The PDK used here is IHP SG13G2 with a modified .lib file: the timing, capacitance and power values were changed, while the .lef, .gds and wire RC files are unchanged. All results below are for the modified .lib, and differ from what the original PDK gives.

`config.mk`:
```
export PLATFORM = ihp-sg13g2
export DESIGN_NAME = sram_req_responder
export DESIGN_NICKNAME = d
export VERILOG_FILES = /design/src/rtl/sram_req_responder.sv
export SDC_FILE = /design/constraint.sdc
export NUM_CORES = 1
export LEC_CHECK = 0
export ABC_CLOCK_PERIOD_IN_PS = 3700
export BUFFER_PORTS_ARGS = -buffer_cell sg13g2_buf_4
export CORE_MARGIN = 30
export CORE_UTILIZATION = 30
export CTS_CLUSTER_DIAMETER = 200
export CTS_CLUSTER_SIZE = 7
export DETAILED_ROUTE_END_ITERATION = 8
export LIB_FILES = /design/modified/sg13g2_stdcell_typ_1p20V_25C.lib
export PLACE_DENSITY_LB_ADDON = 0.3
export SLEW_MARGIN = 0
export SYNTH_ARGS = -nofsm -noshare
export SYNTH_HDL_FRONTEND = slang
export SYNTH_SLANG_ARGS = --single-unit
export TNS_END_PERCENT = 1
```
`constraint.sdc`:
```
create_clock -name clock -period 3.7 [get_ports clock]
set_input_delay 0.37 -clock clock [delete_from_list [all_inputs] [get_ports clock]]
set_output_delay 0.37 -clock clock [all_outputs]
set_load 0.02 [all_outputs]
```
`src/rtl/sram_req_responder.sv`:
```
// sram_req_responder: valid/ready request front end for a 1-cycle SRAM macro.
// Ports: clock/reset_n, req_* in, rsp_* out via credit-guarded FIFO, sram_* to macro.
module sram_req_responder #(
  parameter int DATA_WIDTH  = 4,
  parameter int ADDR_WIDTH  = 6,
  parameter int WMASK_WIDTH = 2,
  parameter int RSP_DEPTH   = 4
) (
  input  logic                   clock,
  input  logic                   reset_n,
  input  logic                   req_valid,
  output logic                   req_ready,
  input  logic                   req_we,
  input  logic [WMASK_WIDTH-1:0] req_wmask,
  input  logic [ADDR_WIDTH-1:0]  req_addr,
  input  logic [DATA_WIDTH-1:0]  req_wdata,
  output logic                   rsp_valid,
  input  logic                   rsp_ready,
  output logic                   rsp_write,
  output logic [DATA_WIDTH-1:0]  rsp_rdata,
  output logic                   sram_en,
  output logic                   sram_we,
  output logic [WMASK_WIDTH-1:0] sram_wmask,
  output logic [ADDR_WIDTH-1:0]  sram_addr,
  output logic [DATA_WIDTH-1:0]  sram_din,
  input  logic [DATA_WIDTH-1:0]  sram_dout
);

  localparam int PW   = $clog2(RSP_DEPTH);
  localparam int CNTW = PW + 1;
  localparam int CW   = PW + 2;

  logic                   iss_v_q, iss_v_d;
  logic                   iss_we_q, iss_we_d;
  logic [WMASK_WIDTH-1:0] wmask_q, wmask_d;
  logic [ADDR_WIDTH-1:0]  addr_q, addr_d;
  logic [DATA_WIDTH-1:0]  din_q, din_d;
  logic                   ret_v_q, ret_v_d;
  logic                   ret_we_q, ret_we_d;

  logic [DATA_WIDTH-1:0]  fifo_rdata_q [RSP_DEPTH];
  logic [DATA_WIDTH-1:0]  fifo_rdata_d [RSP_DEPTH];
  logic [RSP_DEPTH-1:0]   fifo_wr_q, fifo_wr_d;
  logic [PW-1:0]          wr_ptr_q, wr_ptr_d;
  logic [PW-1:0]          rd_ptr_q, rd_ptr_d;
  logic [CNTW-1:0]        cnt_q, cnt_d;

  logic [CW-1:0]          used;
  logic                   req_fire;
  logic                   push;
  logic                   pop;

  // Every accepted request reserves a FIFO slot up front, so
  // the issue and return stages can never overflow the FIFO.
  always_comb begin
    used = CW'(cnt_q) + CW'(iss_v_q) + CW'(ret_v_q);
  end

  assign req_ready = reset_n & (used < CW'(RSP_DEPTH));
  assign req_fire  = req_valid & req_ready;
  assign rsp_valid = (cnt_q != '0);
  assign pop       = rsp_valid & rsp_ready;
  assign push      = ret_v_q;

  assign sram_en    = iss_v_q;
  assign sram_we    = iss_we_q;
  assign sram_wmask = wmask_q;
  assign sram_addr  = addr_q;
  assign sram_din   = din_q;

  assign rsp_write = rsp_valid & fifo_wr_q[rd_ptr_q];
  assign rsp_rdata = rsp_valid ? fifo_rdata_q[rd_ptr_q] : '0;

  always_comb begin
    iss_v_d  = req_fire;
    iss_we_d = req_fire & req_we;
    wmask_d  = wmask_q;
    addr_d   = addr_q;
    din_d    = din_q;
    if (req_fire) begin
      wmask_d = req_wmask;
      addr_d  = req_addr;
      din_d   = req_wdata;
    end

    ret_v_d  = iss_v_q;
    ret_we_d = iss_we_q;

    // Macro dout is valid while the return stage is occupied.
    fifo_rdata_d = fifo_rdata_q;
    fifo_wr_d    = fifo_wr_q;
    if (push) begin
      fifo_wr_d[wr_ptr_q]    = ret_we_q;
      fifo_rdata_d[wr_ptr_q] = ret_we_q ? '0 : sram_dout;
    end

    wr_ptr_d = wr_ptr_q + PW'(push);
    rd_ptr_d = rd_ptr_q + PW'(pop);
    cnt_d    = cnt_q + CNTW'(push) - CNTW'(pop);
  end

  always_ff @(posedge clock or negedge reset_n) begin
    if (!reset_n) begin
      iss_v_q   <= 1'b0;
      iss_we_q  <= 1'b0;
      wmask_q   <= '0;
      addr_q    <= '0;
      din_q     <= '0;
      ret_v_q   <= 1'b0;
      ret_we_q  <= 1'b0;
      fifo_wr_q <= '0;
      wr_ptr_q  <= '0;
      rd_ptr_q  <= '0;
      cnt_q     <= '0;
      for (int i = 0; i < RSP_DEPTH; i++) begin
        fifo_rdata_q[i] <= '0;
      end
    end else begin
      iss_v_q      <= iss_v_d;
      iss_we_q     <= iss_we_d;
      wmask_q      <= wmask_d;
      addr_q       <= addr_d;
      din_q        <= din_d;
      ret_v_q      <= ret_v_d;
      ret_we_q     <= ret_we_d;
      fifo_wr_q    <= fifo_wr_d;
      wr_ptr_q     <= wr_ptr_d;
      rd_ptr_q     <= rd_ptr_d;
      cnt_q        <= cnt_d;
      fifo_rdata_q <= fifo_rdata_d;
    end
  end

endmodule

```
`ihp-sg13g2_excerpts/config.mk`:
```
# Excerpt of ihp-sg13g2/config.mk
# A value set with ?= is a default, which the design's own settings replace.
export DONT_USE_CELLS += \
sg13g2_lgcp_1 \
sg13g2_sighold \
sg13g2_slgcp_1 \
sg13g2_dfrbp_2
export IO_PLACER_V ?= Metal2
export IO_PLACER_H ?= Metal3
export CORE_MARGIN ?= 17.5
export PLACE_DENSITY ?= 0.65
export MIN_ROUTING_LAYER    ?= Metal2
export MAX_ROUTING_LAYER    ?= Metal5
```
`ihp-sg13g2_excerpts/tech.lef`:
```
# Excerpt of ihp-sg13g2/lef/sg13g2_tech.lef
LAYER Metal2
  TYPE ROUTING ;
  DIRECTION VERTICAL ;
  PITCH 0.48 ;
  WIDTH 0.20 ;
END Metal2
LAYER Metal3
  TYPE ROUTING ;
  DIRECTION HORIZONTAL ;
  PITCH 0.42 ;
  WIDTH 0.20 ;
END Metal3
LAYER Metal4
  TYPE ROUTING ;
  DIRECTION VERTICAL ;
  PITCH 0.48 ;
  WIDTH 0.20 ;
END Metal4
LAYER Metal5
  TYPE ROUTING ;
  DIRECTION HORIZONTAL ;
  PITCH 0.42 ;
  WIDTH 0.20 ;
END Metal5
# Excerpt of ihp-sg13g2/lef/sg13g2_stdcell.lef
SITE CoreSite
  CLASS CORE ;
  SIZE 0.48 BY 3.78 ;
END CoreSite
```
`ihp-sg13g2_excerpts/setRC.tcl`:
```
# Excerpt of ihp-sg13g2/setRC.tcl
# kohm/um and pF/um, for estimates until the routed wires are extracted.
set_layer_rc -layer Metal2 -resistance 2.53519E-03 -capacitance 1.69121E-04
set_layer_rc -layer Metal3 -resistance 1.54329E-03 -capacitance 1.82832E-04
set_layer_rc -layer Metal4 -resistance 6.31424E-04 -capacitance 1.66454E-04
set_layer_rc -layer Metal5 -resistance 6.84051E-04 -capacitance 8.57431E-05
set_wire_rc -signal -resistance 2.07259E-03 -capacitance 1.73072E-04
set_wire_rc -clock -resistance 2.48603E-03 -capacitance 1.44812E-04
```
`ihp-sg13g2_excerpts/modified/cells.lib`:
```
/* modified .lib (not the original values) */
/* An excerpt, not the whole library; the values are the modified ones that the flow read. Cells:
   for some kinds of gate, the type with the most instances after synthesis of the first run. Some
   cells of the worst setup path after synthesis of the first run are included. Some of that path's
   arcs have their delay table, with only the index points near the path's slews and loads. Where
   several tables fit an arc's edges, the slowest sets its delay; tables that set no delay on this
   path are left out. Further tables are examples, with their first few index points only. Other
   cells, attributes and tables are omitted. */
/* /design/modified/sg13g2_stdcell_typ_1p20V_25C.lib (modified) */
library (sg13g2_stdcell_typ_1p20V_25C) {
  delay_model : table_lookup;
  capacitive_load_unit (1,pf);
  leakage_power_unit : "1pW";
  time_unit : "1ns";
  voltage_unit : "1V";
  nom_voltage : 1.2;
  power_lut_template (POWER_7x7ds1) {
    variable_1 : input_transition_time;
    variable_2 : total_output_net_capacitance;
  }
  lu_table_template (TIMING_DELAY_7x7ds1) {
    variable_1 : input_net_transition;
    variable_2 : total_output_net_capacitance;
  }
  power_lut_template (passive_POWER_7x1ds1) {
    variable_1 : input_transition_time;
  }
  cell (sg13g2_a21oi_1) {
    area : 9.072;
    cell_leakage_power : 234.678;
    pin (Y) {
      direction : "output";
      function : "!((A1*A2)+B1)";
    }
    pin (A1) {
      direction : "input";
      capacitance : 0.00271253;
      rise_capacitance : 0.00268733;
      fall_capacitance : 0.00273773;
    }
    pin (A2) {
      direction : "input";
      capacitance : 0.00274454;
      rise_capacitance : 0.00278624;
      fall_capacitance : 0.00270284;
    }
    pin (B1) {
      direction : "input";
      capacitance : 0.00259046;
      rise_capacitance : 0.00265392;
      fall_capacitance : 0.00252701;
    }
  }
  cell (sg13g2_a221oi_1) {
    area : 14.5152;
    pin (Y) {
      direction : "output";
      function : "!((A1*A2)+(B1*B2)+C1)";
      timing () {
        related_pin : "B1";
        timing_sense : negative_unate;
        timing_type : combinational;
        when : "(A1 * !A2 * B2 * !C1)";
        cell_rise (TIMING_DELAY_7x7ds1) {
          index_1 ("0.0186, 0.0966");
          index_2 ("0.0234, 0.039, 0.0648");
          values ( \
            "0.414725, 0.607302, 0.925323", \
            "0.45633, 0.649743, 0.968629" \
          );
        }
      }
    }
    pin (A1) {
      direction : "input";
      capacitance : 0.0026699;
      rise_capacitance : 0.00264712;
      fall_capacitance : 0.00269266;
    }
    pin (A2) {
      direction : "input";
      capacitance : 0.00270222;
      rise_capacitance : 0.00274568;
      fall_capacitance : 0.00265877;
    }
    pin (B1) {
      direction : "input";
      capacitance : 0.00263208;
      rise_capacitance : 0.00262459;
      fall_capacitance : 0.00263956;
    }
    pin (B2) {
      direction : "input";
      capacitance : 0.00271853;
      rise_capacitance : 0.00277672;
      fall_capacitance : 0.00266035;
    }
    pin (C1) {
      direction : "input";
      capacitance : 0.00257031;
      rise_capacitance : 0.00264003;
      fall_capacitance : 0.00250059;
    }
  }
  cell (sg13g2_and2_1) {
    area : 9.072;
    cell_leakage_power : 199.535;
    pin (X) {
      direction : "output";
      function : "(A*B)";
      timing () {
        related_pin : "A";
        timing_sense : positive_unate;
        timing_type : combinational;
        cell_rise (TIMING_DELAY_7x7ds1) {
          index_1 ("0.0186, 0.0966, 0.174");
          index_2 ("0.001, 0.0234, 0.039");
          values ( \
            "0.0590048, 0.120223, 0.159119", \
            "0.0876536, 0.149738, 0.188566", \
            "0.106454, 0.169274, 0.208303" \
          );
        }
      }
    }
    pin (A) {
      direction : "input";
      capacitance : 0.00231373;
      rise_capacitance : 0.00231538;
      fall_capacitance : 0.00231207;
    }
    pin (B) {
      direction : "input";
      capacitance : 0.00230787;
      rise_capacitance : 0.00235644;
      fall_capacitance : 0.00225929;
    }
  }
  cell (sg13g2_buf_1) {
    area : 7.2576;
    cell_leakage_power : 166.579;
    pin (X) {
      direction : "output";
      function : "A";
    }
    pin (A) {
      direction : "input";
      capacitance : 0.00221812;
      rise_capacitance : 0.00224688;
      fall_capacitance : 0.00218937;
    }
  }
  cell (sg13g2_buf_16) {
    area : 45.36;
    pin (X) {
      direction : "output";
      function : "A";
      timing () {
        related_pin : "A";
        timing_sense : positive_unate;
        timing_type : combinational;
        cell_fall (TIMING_DELAY_7x7ds1) {
          index_1 ("0.0186, 0.0966, 0.174");
          index_2 ("0.001, 0.3744, 0.624");
          values ( \
            "0.10794, 0.221548, 0.282684", \
            "0.171268, 0.287088, 0.348074", \
            "0.213316, 0.332627, 0.393818" \
          );
        }
      }
    }
    pin (A) {
      direction : "input";
      capacitance : 0.0167089;
      rise_capacitance : 0.0169891;
      fall_capacitance : 0.0164287;
    }
  }
  cell (sg13g2_dfrbpq_1) {
    area : 48.9888;
    cell_leakage_power : 673.881;
    pin (Q) {
      direction : "output";
      function : "IQ";
      timing () {
        related_pin : "CLK";
        timing_sense : non_unate;
        timing_type : rising_edge;
        cell_fall (TIMING_DELAY_7x7ds1) {
          index_1 ("0.0186, 0.0966");
          index_2 ("0.001, 0.0234");
          values ( \
            "0.183599, 0.24885", \
            "0.228354, 0.293755" \
          );
        }
      }
    }
    pin (CLK) {
      direction : "input";
      capacitance : 0.00293586;
      rise_capacitance : 0.00314751;
      fall_capacitance : 0.00268893;
      internal_power () {
        rise_power (passive_POWER_7x1ds1) {
          index_1 ("0.0186, 0.0966, 0.174");
          values ( \
            "0.0125934, 0.012153, 0.0121831" \
          );
        }
      }
    }
    pin (D) {
      direction : "input";
      capacitance : 0.0015048;
      rise_capacitance : 0.0014941;
      fall_capacitance : 0.0015155;
    }
    pin (RESET_B) {
      direction : "input";
      capacitance : 0.00539186;
      rise_capacitance : 0.00540239;
      fall_capacitance : 0.00538308;
    }
    ff (IQ,IQN) {
      clear : "RESET_B'";
      clocked_on : "CLK";
      next_state : "D";
    }
  }
  cell (sg13g2_inv_1) {
    area : 5.4432;
    cell_leakage_power : 125.376;
    pin (Y) {
      direction : "output";
      function : "!(A)";
      timing () {
        related_pin : "A";
        timing_sense : negative_unate;
        timing_type : combinational;
        cell_rise (TIMING_DELAY_7x7ds1) {
          index_1 ("0.0186, 0.0966");
          index_2 ("0.001, 0.0234");
          values ( \
            "0.0292019, 0.120554", \
            "0.0565634, 0.180878" \
          );
        }
      }
    }
    pin (A) {
      direction : "input";
      capacitance : 0.00286745;
      rise_capacitance : 0.0029192;
      fall_capacitance : 0.00281571;
    }
  }
  cell (sg13g2_mux2_1) {
    area : 18.144;
    cell_leakage_power : 411.386;
    pin (X) {
      direction : "output";
      function : "(!S*A0)+(S*A1)";
      timing () {
        related_pin : "S";
        timing_sense : negative_unate;
        timing_type : combinational;
        when : "(A0 * !A1)";
        cell_rise (TIMING_DELAY_7x7ds1) {
          index_1 ("0.0186, 0.0966");
          index_2 ("0.001, 0.0234");
          values ( \
            "0.145608, 0.232853", \
            "0.187567, 0.274943" \
          );
        }
      }
      internal_power () {
        related_pin : "S";
        rise_power (POWER_7x7ds1) {
          index_1 ("0.0186, 0.0966, 0.174");
          index_2 ("0.001, 0.0234, 0.039");
          values ( \
            "0.011346, 0.0118217, 0.0118561", \
            "0.0112318, 0.0116834, 0.0117564", \
            "0.0111928, 0.0115559, 0.0116329" \
          );
        }
      }
    }
    pin (A0) {
      direction : "input";
      capacitance : 0.00291958;
      rise_capacitance : 0.00296416;
      fall_capacitance : 0.00287498;
    }
    pin (A1) {
      direction : "input";
      capacitance : 0.00302884;
      rise_capacitance : 0.00307325;
      fall_capacitance : 0.00298444;
    }
    pin (S) {
      direction : "input";
      capacitance : 0.00530283;
      rise_capacitance : 0.00535142;
      fall_capacitance : 0.00525423;
    }
  }
  cell (sg13g2_nand2_1) {
    area : 7.2576;
    cell_leakage_power : 216.926;
    pin (Y) {
      direction : "output";
      function : "!(A*B)";
    }
    pin (A) {
      direction : "input";
      capacitance : 0.0031168;
      rise_capacitance : 0.00316185;
      fall_capacitance : 0.00307176;
    }
    pin (B) {
      direction : "input";
      capacitance : 0.00321637;
      rise_capacitance : 0.00334371;
      fall_capacitance : 0.00308902;
    }
  }
  cell (sg13g2_nand2_2) {
    area : 10.8864;
    pin (Y) {
      direction : "output";
      function : "!(A*B)";
      timing () {
        related_pin : "B";
        timing_sense : negative_unate;
        timing_type : combinational;
        cell_fall (TIMING_DELAY_7x7ds1) {
          index_1 ("0.3294, 0.6408, 1.263");
          index_2 ("0.001, 0.0468");
          values ( \
            "0.0795683, 0.230686", \
            "0.0993256, 0.304377", \
            "0.128524, 0.413863" \
          );
        }
      }
    }
    pin (A) {
      direction : "input";
      capacitance : 0.00603895;
      rise_capacitance : 0.00613896;
      fall_capacitance : 0.00593895;
    }
    pin (B) {
      direction : "input";
      capacitance : 0.00617018;
      rise_capacitance : 0.00642849;
      fall_capacitance : 0.00591187;
    }
  }
  cell (sg13g2_nor2b_1) {
    area : 9.072;
    cell_leakage_power : 211.018;
    pin (Y) {
      direction : "output";
      function : "!(A+!B_N)";
      timing () {
        related_pin : "A";
        timing_sense : negative_unate;
        timing_type : combinational;
        cell_rise (TIMING_DELAY_7x7ds1) {
          index_1 ("0.0186, 0.0966, 0.174");
          index_2 ("0.001, 0.0234");
          values ( \
            "0.0356752, 0.169769", \
            "0.0588366, 0.205394", \
            "0.0713225, 0.23917" \
          );
        }
      }
      internal_power () {
        related_pin : "B_N";
        rise_power (POWER_7x7ds1) {
          index_1 ("0.0186, 0.0966");
          index_2 ("0.001, 0.0234, 0.039");
          values ( \
            "0.00624315, 0.00648248, 0.00646539", \
            "0.00610059, 0.00640693, 0.00654098" \
          );
        }
      }
    }
    pin (A) {
      direction : "input";
      capacitance : 0.00380052;
      rise_capacitance : 0.00389659;
      fall_capacitance : 0.00370445;
    }
    pin (B_N) {
      direction : "input";
      capacitance : 0.00294571;
      rise_capacitance : 0.00298497;
      fall_capacitance : 0.00290646;
    }
  }
  cell (sg13g2_o21ai_1) {
    area : 9.072;
    cell_leakage_power : 176.03;
    pin (Y) {
      direction : "output";
      function : "!((A1+A2)*B1)";
      timing () {
        related_pin : "A1";
        timing_sense : negative_unate;
        timing_type : combinational;
        cell_rise (TIMING_DELAY_7x7ds1) {
          index_1 ("0.0186, 0.0966, 0.174");
          index_2 ("0.001, 0.0234");
          values ( \
            "0.0835519, 0.279534", \
            "0.119185, 0.32004", \
            "0.142355, 0.354706" \
          );
        }
      }
    }
    pin (A1) {
      direction : "input";
      capacitance : 0.00310183;
      rise_capacitance : 0.00318705;
      fall_capacitance : 0.00301661;
    }
    pin (A2) {
      direction : "input";
      capacitance : 0.00307335;
      rise_capacitance : 0.00324534;
      fall_capacitance : 0.00290137;
    }
    pin (B1) {
      direction : "input";
      capacitance : 0.00295286;
      rise_capacitance : 0.00303565;
      fall_capacitance : 0.00287007;
    }
  }
  cell (sg13g2_or2_1) {
    area : 9.072;
    cell_leakage_power : 302.174;
    pin (X) {
      direction : "output";
      function : "(A+B)";
      timing () {
        related_pin : "A";
        timing_sense : positive_unate;
        timing_type : combinational;
        cell_fall (TIMING_DELAY_7x7ds1) {
          index_1 ("0.0186, 0.0966");
          index_2 ("0.001, 0.0234, 0.039");
          values ( \
            "0.148365, 0.251802, 0.309446", \
            "0.195341, 0.300093, 0.357789" \
          );
        }
      }
    }
    pin (A) {
      direction : "input";
      capacitance : 0.00306125;
      rise_capacitance : 0.00304953;
      fall_capacitance : 0.00307296;
    }
    pin (B) {
      direction : "input";
      capacitance : 0.00284843;
      rise_capacitance : 0.00291271;
      fall_capacitance : 0.00278413;
    }
  }
  cell (sg13g2_xnor2_1) {
    area : 14.5152;
    cell_leakage_power : 253.197;
    pin (Y) {
      direction : "output";
      function : "!(A^B)";
      timing () {
        related_pin : "A";
        timing_sense : non_unate;
        timing_type : combinational;
        cell_rise (TIMING_DELAY_7x7ds1) {
          index_1 ("0.0186, 0.0966, 0.174");
          index_2 ("0.001, 0.0234, 0.039");
          values ( \
            "0.0805062, 0.275894, 0.408994", \
            "0.121268, 0.323503, 0.457141", \
            "0.14659, 0.364623, 0.499416" \
          );
        }
      }
    }
    pin (A) {
      direction : "input";
      capacitance : 0.00663371;
      rise_capacitance : 0.00667288;
      fall_capacitance : 0.00659455;
    }
    pin (B) {
      direction : "input";
      capacitance : 0.00600421;
      rise_capacitance : 0.00602934;
      fall_capacitance : 0.00597907;
    }
  }
}
```
The following results are with the modified .lib, not the original.
# Use of the excerpt's cells after synthesis of the first run

Cells by type:

| cell                          | number | area (sq um) |
|---|---|---|
| dfrbpq_1                      | 43     | 2106.5 |
| mux2_1                        | 29     | 526.2 |
| nor2b_1                       | 10     | 90.7 |
| buf_1                         | 6      | 43.5 |
| xnor2_1                       | 4      | 58.1 |
| inv_1                         | 4      | 21.8 |
| a21oi_1                       | 3      | 27.2 |
| and2_1                        | 3      | 27.2 |
| o21ai_1                       | 3      | 27.2 |
| nand2_1                       | 3      | 21.8 |
| buf_16                        | 2      | 90.7 |
| a221oi_1                      | 1      | 14.5 |
| nand2_2                       | 1      | 10.9 |
| or2_1                         | 1      | 9.1 |
| types not in the excerpt (11) | 25     | 437.3 |
| total                         | 138    | 3512.7 |

# Worst setup path after synthesis of the first run, arc by arc

No wires, ideal clock.

Path kind: reg-to-reg
Clock arrival at the launching flip-flop: 0.0000 ns

Arc by arc:

| cell     | arc      | edges        | input slew (ns) | fanout | output load (pF) | arc delay (ns) |
|---|---|---|---|---|---|---|
| dfrbpq_1 | CLK to Q | rise to fall | 0.0000          | 1      | 0.0164           | 0.2178 |
| buf_16   | A to X   | fall to fall | 0.0699          | 9      | 0.0316           | 0.1590 |
| or2_1    | A to X   | fall to fall | 0.0404          | 1      | 0.0026           | 0.1691 |
| a221oi_1 | B1 to Y  | fall to rise | 0.0460          | 3      | 0.0288           | 0.4958 |
| nand2_2  | B to Y   | rise to fall | 0.5896          | 4      | 0.0240           | 0.1946 |
| buf_8    | A to X   | fall to fall | 0.1391          | 10     | 0.0501           | 0.2252 |
| mux2_1   | S to X   | fall to rise | 0.0654          | 1      | 0.0015           | 0.1727 |

Arrival time: 1.6341 ns
Data required time: 3.5550 ns
Setup slack: 1.9209 ns

The following results are with the modified .lib, not the original.
==> impl_metrics.toml, run 1 <==
[cells_and_area]
most-common-layout-cells = "sg13g2_buf_4 (50), sg13g2_dfrbpq_1 (43), sg13g2_mux2_1 (29), sg13g2_nor2b_1 (10), sg13g2_buf_1 (10)"
insertedDiodeCount = 0
fraction_of_layout_instances_using_a_drive_strength_above_1 = 0.278
leading_cell_type_in_the_layout_fill_and_taps_excluded = "sg13g2_buf_4"
nets = 212
area_growth_pct = 19.0

[drt]
drt_pre_antenna_iters = 4
drt_wl_total_um = 6040
routed_via_count_divided_by_cell_count = 5.93
vias = 1151
routed-wl-metal4_um = 47
detail_route.wirelength.metal2_um = 2440
antenna_violating_nets_post_route = 0
route.metal3.wl_um = 3550
drt_drc_violations_left = 0
avgRoutedWirePerCell_um = 31.1
drt_iter0_drc = 53

[cts]
cts_tree = "built"
clock_path_buffers = 2
htree_levels = 3
cts_hold_buf = 0
sink_count = 43
number_of_buffers_added_by_the_clock_tree_synthesis_step = 9
clk_root_buffer_cell = "sg13g2_buf_4"
worst_skew_pair.late_latency_ns = 0.43
postCtsResizedCells = 0
clkTransAtPathRegs_ns = 0.08
post_cts.repair.setup_buffers = 0

[synth]
synth-seq-area-share = 0.600
syn_area_per_cell_um2 = 25.5
synthesis.instances = 138
synth.yosys.warnings = 1
synth.cell_area_um2 = 3510
synth_cell_type_count = 25
ys_ff_latch = 43
synth.net_count = 159

[global_route]
maximum_number_of_pins_on_one_net_before_global_route_repair = 9
grtUsageTotal = 0.0303
grt.metal3_usage = 0.0624
first_global_vias = 1290
grt_overflow_total = 0
globalRoute.busiestLayer = "Metal3"
grt_pass1_wl_um = 9080
initial_antenna_violation_count = 0
grt.metal4_usage = 0
grt_util_metal2 = 0.0579

[job]
cap_violations = 0

[sta]
fmax_ghz = 0.437
finalSetupTns_ns = 0
final_period_minus_worst_setup_slack_ns = 2.29
setup_repair_after_global_routing_missed_its_margin = "no"
finalSetupViolations = 0
final-hold-violation-count = 0
worst-slew-pin-transition_ns = 0.571
timing_max_transition_violations_final = 0
fin_ws_ns = 1.41
worst_case_clock_skew_ns = 0.00702
layout_worst_path_cycle_share = 0.618
drv_fanout = 0
slew-limit-headroom = 0.772

[floorplan]
die-height_um = 168
floorplan.core_area_um2 = 11400
die-width_um = 168
floorplan.initialDensity = 0.309
top_level_ports = 42
fp.dieArea_um2 = 28300
n_tap_cell = 0
rows = 28

[worst_setup_path]
timing.critical_path.arrival_ns = 1.92
path_max_fanout = 8
crit_path_end_kind = "output port"
critPathLaunchType = "flip-flop"
setup.worst_path.class = "flip-flop to output port"
worst_ep_required_time_ns = 3.33

[pwr]
share_clk_of_total_power = 0.114
switching_share_of_power = 0.208
intPower_uw = 1490
power_leakage_uw = 0.876
power_frac_seq = 0.582
vdd_ir_drop_max_uv = 3810
p_sw_uw = 390
comb_power_share = 0.304
power_density_nw_per_um2 = 449

[place]
hpwlAfterDp_um = 4690
dp_worst_setup_slack_ns = 1.67
place.gp.congestion = 0.542
io_buffer_count = 41

[run_status]
status = "completed"

[min_path]
min_path_type = "primary input to flip-flop"
per-stage QoR:
| stage | instance area [um^2] | power (uW) | hold slack [ns] | util | cells |
|---|---|---|---|---|---|
| final | 4180 | 1880 | 0.122 | 0.367 | 194 |
| after global routing | 4180 | 1950 | 0.0768 | 0.367 | 194 |
| after CTS | 4180 | 1900 | 0.103 | 0.367 | 194 |
| after detailed placement | 4020 | 1700 | 0.252 | 0.353 | 180 |
| after global placement | 4020 | 1690 | 0.249 | 0.353 | 180 |
| after floorplan | 3510 | 1520 | 0.304 | - | 138 |
logic make-up after synthesis:
kind of cell | share of synthesized area
xor gates and xnor gates | 0.0248
buffers and inverters | 0.0511
AOI/OAI and AO/OA | 0.0196
and+or+nand+nor | 0.0837
muxes | 0.221
DFF | 0.600
worst max-delay path: stages (launching register included):
cell and delay [ns]:
sg13g2_dfrbpq_1 0.24, sg13g2_buf_1 0.25, sg13g2_or2_1 0.25, sg13g2_a221oi_1 0.36, sg13g2_buf_4 0.38
path summary, 6_finish.rpt:
path,start,endpoint,slack (ns),depth (start not counted)
hold / removal,req_we,sram_we,0.12,2
min in group asynchronous,reset_n,sram_wmask[1],0.21,1
max in group asynchronous,reset_n,fifo_rdata_q[2],2.24,4
setup reg to reg,cnt_q[0],sram_din[1],1.65,6
setup / recovery,cnt_q[0],req_ready,1.41,4
hold reg to reg,sram_we,ret_we_q,0.27,0
metal layers:
layer,vias to the layer above,share of wire
Metal5,-,0
Metal4,0,0.0078
Metal1,628,-
Metal3,15,0.59
Metal2,508,0.40
power by group through the flow:
stage / sequential (uW) / clock [uW] / combinational, uW
detailed placement: 1110 / 0 / 581
finish: 1090 / 215 / 571
floorplan: 1090 / 0 / 429
global placement: 1110 / 0 / 581
global route: 1110 / 236 / 609
CTS: 1100 / 220 / 582
layout make-up:
cell class                      instances  area (um^2)
Multi-Input combinational cell         82         1230
Clock inverter                          5         27.2
Inverter                                4         21.8
Sequential cell                        43         2110
Timing Repair Buffer                   51          668
Fill cell                             716         7200
Clock buffer                            9          131
sequential cells by signal, summed over array words and instances (netlist names), 2 cells and up:
| name | cells |
|---|---|
| wr_ptr_q | 2 |
| cnt_q | 3 |
| sram_addr | 6 |
| sram_wmask | 2 |
| rd_ptr_q | 2 |
| fifo_wr_q | 4 |
| sram_din | 4 |
| fifo_rdata_q | 16 |
cells in the mapped netlist:
cell / number / area share
sg13g2_nand3b_1: 1 / 0.0036
sg13g2_mux2_1: 29 / 0.15
sg13g2_o21ai_1: 3 / 0.0077
sg13g2_nand3_1: 2 / 0.0052
sg13g2_mux2_2: 3 / 0.017
sg13g2_inv_1: 4 / 0.0062
sg13g2_a21oi_1: 3 / 0.0077
sg13g2_buf_1: 6 / 0.012
sg13g2_buf_8: 1 / 0.0067
sg13g2_or2_1: 1 / 0.0026
sg13g2_xor2_1: 2 / 0.0083
sg13g2_nor3_1: 3 / 0.0077
sg13g2_nor4_1: 1 / 0.0031
sg13g2_nand2_1: 3 / 0.0062
sg13g2_nor2b_1: 10 / 0.026
sg13g2_nand2b_1: 2 / 0.0052
sg13g2_nand2_2: 1 / 0.0031
sg13g2_nor2_1: 3 / 0.0062
sg13g2_and2_1: 3 / 0.0077
sg13g2_mux4_1: 5 / 0.054
sg13g2_a221oi_1: 1 / 0.0041
sg13g2_and3_1: 2 / 0.0072
sg13g2_xnor2_1: 4 / 0.017
sg13g2_buf_16: 2 / 0.026
sg13g2_dfrbpq_1: 43 / 0.60
(Power assumes the default switching activity.)
==> run 2: changes to the inputs <==
--- a/config.mk
+++ b/config.mk
@@ -5,7 +5,7 @@
 export SDC_FILE = /design/constraint.sdc
 export NUM_CORES = 1
 export LEC_CHECK = 0
-export ABC_CLOCK_PERIOD_IN_PS = 3700
+export ABC_CLOCK_PERIOD_IN_PS = 2300
 export BUFFER_PORTS_ARGS = -buffer_cell sg13g2_buf_4
 export CORE_MARGIN = 30
 export CORE_UTILIZATION = 30
==> constraint.sdc (replaced) <==
create_clock -name clock -period 2.3 [get_ports clock]
set_input_delay 0.23 -clock clock [delete_from_list [all_inputs] [get_ports clock]]
set_output_delay 0.23 -clock clock [all_outputs]
set_load 0.02 [all_outputs]
The following results are with the modified .lib, not the original.
==> impl_metrics.toml, run 2 (synthesis gave the netlist of run 1 again) <==
[cells_and_area]
most-common-layout-cells = "sg13g2_buf_4 (50), sg13g2_dfrbpq_1 (43), sg13g2_mux2_1 (29), sg13g2_nor2b_1 (10), sg13g2_buf_1 (10)"
nets = 215
total_area_of_sequential_cells_um2 = 2110
cell_area_after_layout_um2 = 4230
multiInputGateArea_um2 = 1230
leading_cell_type_in_the_layout_fill_and_taps_excluded = "sg13g2_buf_4"
regMostFlops = "fifo_rdata_q"
stdcell_count = 197
n_fill_cell = 703
fraction_of_layout_instances_using_a_drive_strength_above_1 = 0.274
largest_register_ff_count = 16
insertedDiodeCount = 0
area_growth_pct = 20.4

[sta]
worst-slew-pin-transition_ns = 0.532
timing_max_transition_violations_final = 0
slew-limit-headroom = 0.788
fin_ws_ns = 0.409
final_period_minus_worst_setup_slack_ns = 1.89
finalSetupViolations = 0
layout_worst_path_cycle_share = 0.822
fmax_ghz = 0.529
setup_repair_after_global_routing_missed_its_margin = "no"
worst_case_clock_skew_ns = 0.00801
hold-worst-slack_ns = 0.0490
finalSetupTns_ns = 0
drv_fanout = 0
final-hold-violation-count = 0

[pwr]
power_leakage_uw = 0.877
share_clk_of_total_power = 0.115
intPower_uw = 2400
power_frac_seq = 0.582
p_sw_uw = 626
vdd_ir_drop_max_uv = 6340
switching_share_of_power = 0.207
power_density_nw_per_um2 = 715
comb_power_share = 0.303

[worst_setup_path]
regToRegEndpoint = "sram_addr[3]"
crit_path_end_kind = "output port"
worst_ep_required_time_ns = 2.07
path_max_fanout = 6
setup.worst_path.class = "flip-flop to output port"
crit-reg2reg-launch = "cnt_q[0]"
reg2reg_setup_slack_ns = 0.54
critPathLaunchType = "flip-flop"
r2r.worst_path.cells = 5
timing.critical_path.arrival_ns = 1.66

[global_route]
initial_antenna_violation_count = 0
grt_overflow_total = 0
grtUsageTotal = 0.0312
first_global_vias = 1365
maximum_number_of_pins_on_one_net_before_global_route_repair = 9
grt_pass1_wl_um = 9140

[min_path]
timing.hold.worst_endpoint = "sram_addr[4]"
min_path_type = "primary input to flip-flop"
instance_count_along_the_most_critical_hold_path = 2
hp-start = "req_addr[4]"

[floorplan]
n_tap_cell = 0
floorplan.core_area_um2 = 11400
die-width_um = 168
rows = 28
die-height_um = 168
fp.dieArea_um2 = 28300
floorplan.initialDensity = 0.309
top_level_ports = 42

[drt]
avgRoutedWirePerCell_um = 31.1
drt_wl_total_um = 6130
routed_via_count_divided_by_cell_count = 5.87
drt_pre_antenna_iters = 3
vias = 1157
drt_iter0_drc = 53
drt_drc_violations_left = 0
antenna_violating_nets_post_route = 0

[cts]
clkTransAtPathRegs_ns = 0.08
post_cts.repair.setup_buffers = 0
worst_skew_pair.late_latency_ns = 0.44
htree_levels = 3
number_of_buffers_added_by_the_clock_tree_synthesis_step = 9
clk_root_buffer_cell = "sg13g2_buf_4"
cts_tree = "built"
sink_count = 43
postCtsResizedCells = 0
clock_path_buffers = 2

[place]
hpwlAfterDp_um = 4700
dp_worst_setup_slack_ns = 0.560
dp_cells = 180
place.gp.congestion = 0.541
dpl_cell_area_um2 = 4020
io_buffer_count = 41

[run_status]
status = "completed"

[job]
cap_violations = 0
run 2: worst max path at each step:
stage / from / endpoint / slack [ns] / cells past startpoint
floorplan: cnt_q[0] / sram_addr[0] / 0.52 / 6
global placement: cnt_q[0] / sram_addr[2] / 0.63 / 5
detailed placement: cnt_q[0] / sram_addr[3] / 0.56 / 5
CTS: cnt_q[1] / rsp_valid / 0.31 / 3
global route: cnt_q[1] / rsp_valid / 0.15 / 3
finish: cnt_q[1] / rsp_valid / 0.41 / 3
run 2: stage by stage:
step	utilization	total power [uW]
finish	0.372	3020
global route	0.372	3160
CTS	0.370	3060
detailed placement	0.353	2720
global placement	0.353	2720
floorplan	-	2450
run 2: cell type report:
| cell class | count | share of cell area |
|---|---|---|
| flip-flops and latches | 43 | 0.498 |
| clock buffers | 9 | 0.0309 |
| clock inverters | 5 | 0.00644 |
| inverters | 4 | 0.00515 |
| multi-input cells | 82 | 0.290 |
| repair buffers | 54 | 0.169 |
run 2: layer usage:
metal / vias to the layer above / part of all wire / global-route usage / wire (um)
Metal4: 0 / 0.00065 / 0 / 4
Metal3: 2 / 0.58 / 0.0645 / 3530
Metal2: 523 / 0.42 / 0.0590 / 2590
Metal1: 632 / - / - / -
Metal5: - / 0 / 0 / 0
run 2: timing repair:
item                                    4_1_cts  5_1_grt
hold buffers                                  2        1
endpoints found under the hold margin         1        1
endpoints found under the setup margin        0        0
run 2: critical path: stages (launching register included):
cell,delay (ns)
sg13g2_dfrbpq_1,0.28
sg13g2_nor3_1,0.45
sg13g2_inv_1,0.25
sg13g2_buf_4,0.25
run 2: power by group through the flow:
stage / sequential, uW / clock, uW / combinational (uW)
floorplan: 1760 / 0 / 690
global placement: 1800 / 0 / 926
detailed placement: 1790 / 0 / 928
CTS: 1770 / 358 / 934
global route: 1790 / 387 / 982
finish: 1760 / 347 / 916
==> run 3: changes to the inputs <==
--- a/config.mk
+++ b/config.mk
@@ -5,7 +5,7 @@
 export SDC_FILE = /design/constraint.sdc
 export NUM_CORES = 1
 export LEC_CHECK = 0
-export ABC_CLOCK_PERIOD_IN_PS = 2300
+export ABC_CLOCK_PERIOD_IN_PS = 1700
 export BUFFER_PORTS_ARGS = -buffer_cell sg13g2_buf_4
 export CORE_MARGIN = 30
 export CORE_UTILIZATION = 30
==> constraint.sdc (replaced) <==
create_clock -name clock -period 1.7 [get_ports clock]
set_input_delay 0.17 -clock clock [delete_from_list [all_inputs] [get_ports clock]]
set_output_delay 0.17 -clock clock [all_outputs]
set_load 0.02 [all_outputs]
The following results are with the modified .lib, not the original.
==> impl_metrics.toml, run 3 (synthesis gave the netlist of run 1 again) <==
[run_status]
status = "completed"

[floorplan]
die-height_um = 168
n_tap_cell = 0
die-width_um = 168
floorplan.core_area_um2 = 11400
rows = 28
fp.dieArea_um2 = 28300
floorplan.initialDensity = 0.309
top_level_ports = 42

[global_route]
maximum_number_of_pins_on_one_net_before_global_route_repair = 9
grt_overflow_total = 0
initial_antenna_violation_count = 0
grtUsageTotal = 0.0310
first_global_vias = 1387
grt_pass1_wl_um = 9320

[worst_setup_path]
setup.worst_path.class = "flip-flop to output port"
critical_path.cell_chain = "or2_1, a221oi_1, buf_2, buf_8"
worst_path_max_delay_cell = "sg13g2_buf_2"
timing.critical_path.arrival_ns = 1.50
critPathLaunchType = "flip-flop"
worst_ep_required_time_ns = 1.53
crit_path_end_kind = "output port"
cpPeakStageDelay_ns = 0.26
path_max_fanout = 3

[cts]
htree_levels = 3
cts_tree = "built"
clock_path_buffers = 2
clkTransAtPathRegs_ns = 0.08
number_of_buffers_added_by_the_clock_tree_synthesis_step = 9
clk_root_buffer_cell = "sg13g2_buf_4"
sink_count = 43
worst_skew_pair.late_latency_ns = 0.42

[pwr]
power_density_nw_per_um2 = 917
vdd_ir_drop_max_uv = 6130
total_power_uw = 4170
power_leakage_uw = 0.855

[sta]
slew-limit-headroom = 0.782
worst-slew-pin-transition_ns = 0.546
finalSetupTns_ns = 0
final_period_minus_worst_setup_slack_ns = 1.67
setup_repair_after_global_routing_missed_its_margin = "yes"
final-hold-violation-count = 0
hold-worst-slack_ns = 0.0352
drv_fanout = 0
layout_worst_path_cycle_share = 0.983
timing_max_transition_violations_final = 0
fmax_ghz = 0.599
finalSetupViolations = 0
worst_case_clock_skew_ns = 0.00652

[drt]
routed_via_count_divided_by_cell_count = 5.60
antenna_violating_nets_post_route = 0
drt_wl_total_um = 6240
drt_drc_violations_left = 0
drt_iter0_drc = 30
vias = 1210
drt_pre_antenna_iters = 4
avgRoutedWirePerCell_um = 28.9

[cells_and_area]
area_growth_pct = 29.4
insertedDiodeCount = 0
leading_cell_type_in_the_layout_fill_and_taps_excluded = "sg13g2_buf_4"
most-common-layout-cells = "sg13g2_buf_4 (49), sg13g2_dfrbpq_1 (39), sg13g2_mux2_1 (29), sg13g2_dlygate4sd3_1 (16), sg13g2_buf_1 (12)"
nets = 234
n_fill_cell = 668
fraction_of_layout_instances_using_a_drive_strength_above_1 = 0.292
cell_area_after_layout_um2 = 4550
largest_register_ff_count = 16
regMostFlops = "fifo_rdata_q"
final_core_util = 0.399

[min_path]
min_path_type = "primary input to flip-flop"

[place]
dpl_cell_area_um2 = 4070
io_buffer_count = 41
place.gp.congestion = 0.542
hpwlAfterDp_um = 4630

[job]
cap_violations = 0
[run 3: per-stage QoR]
stage	setup slack, ns	std cells
after CTS	-0.0421	211
final	0.0293	216
after global placement	0.248	184
after floorplan	-0.0656	138
after global routing	-0.123	216
after detailed placement	0.200	184
[run 3: metal layers]
metal / vias up / routed length [um] / GRT usage
Metal1: 672 / - / -
Metal2: 530 / 2800 / 0.0582
Metal3: 8 / 3420 / 0.0646
Metal4: 0 / 18 / 0
Metal5: - / 0 / 0
[run 3: report_power, final]
| group | switching [uW] | internal (uW) | total (uW) |
|---|---|---|---|
| clock | 224 | 232 | 457 |
| sequential | 207 | 2180 | 2390 |
| combinational | 423 | 899 | 1320 |
[run 3: final cells by class]
type	instances	area (um^2)	area share
Clock buffer	9	131	0.0287
Timing Repair Buffer	73	1020	0.224
Clock inverter	5	27.2	0.00599
Sequential cell	43	2110	0.465
Multi-Input combinational cell	82	1230	0.271
Inverter	4	21.8	0.00479
[run 3: timing repair]
action / 4_1_cts / 5_1_grt
setup endpoints to repair: 6 / 14
gates resized for setup: 9 / 0
hold endpoints to repair: 10 / 4
hold buffers: 11 / 5
pin swaps: 2 / 0
setup buffers: 2 / 0
[run 3: worst paths after layout]
check                           from               to  slack [ns]  depth (start not counted)
setup / recovery            cnt_q[0]        req_ready        0.03                          4
hold / removal             rsp_ready         cnt_q[1]        0.04                          3
setup reg to reg            cnt_q[0]     sram_addr[2]        0.06                          7
hold reg to reg              sram_we         ret_we_q        0.26                          0
max in group asynchronous    reset_n  fifo_rdata_q[4]        0.80                          3
min in group asynchronous    reset_n      rd_ptr_q[0]        0.39                          2
[run 3: worst max-delay path: cells and delay by family (launching register included)]
family / cells / cell delay, ns
AOI/OAI and AO/OA: 1 / 0.24
buffers and inverters: 2 / 0.42
DFF: 1 / 0.25
and+or+nand+nor: 1 / 0.17
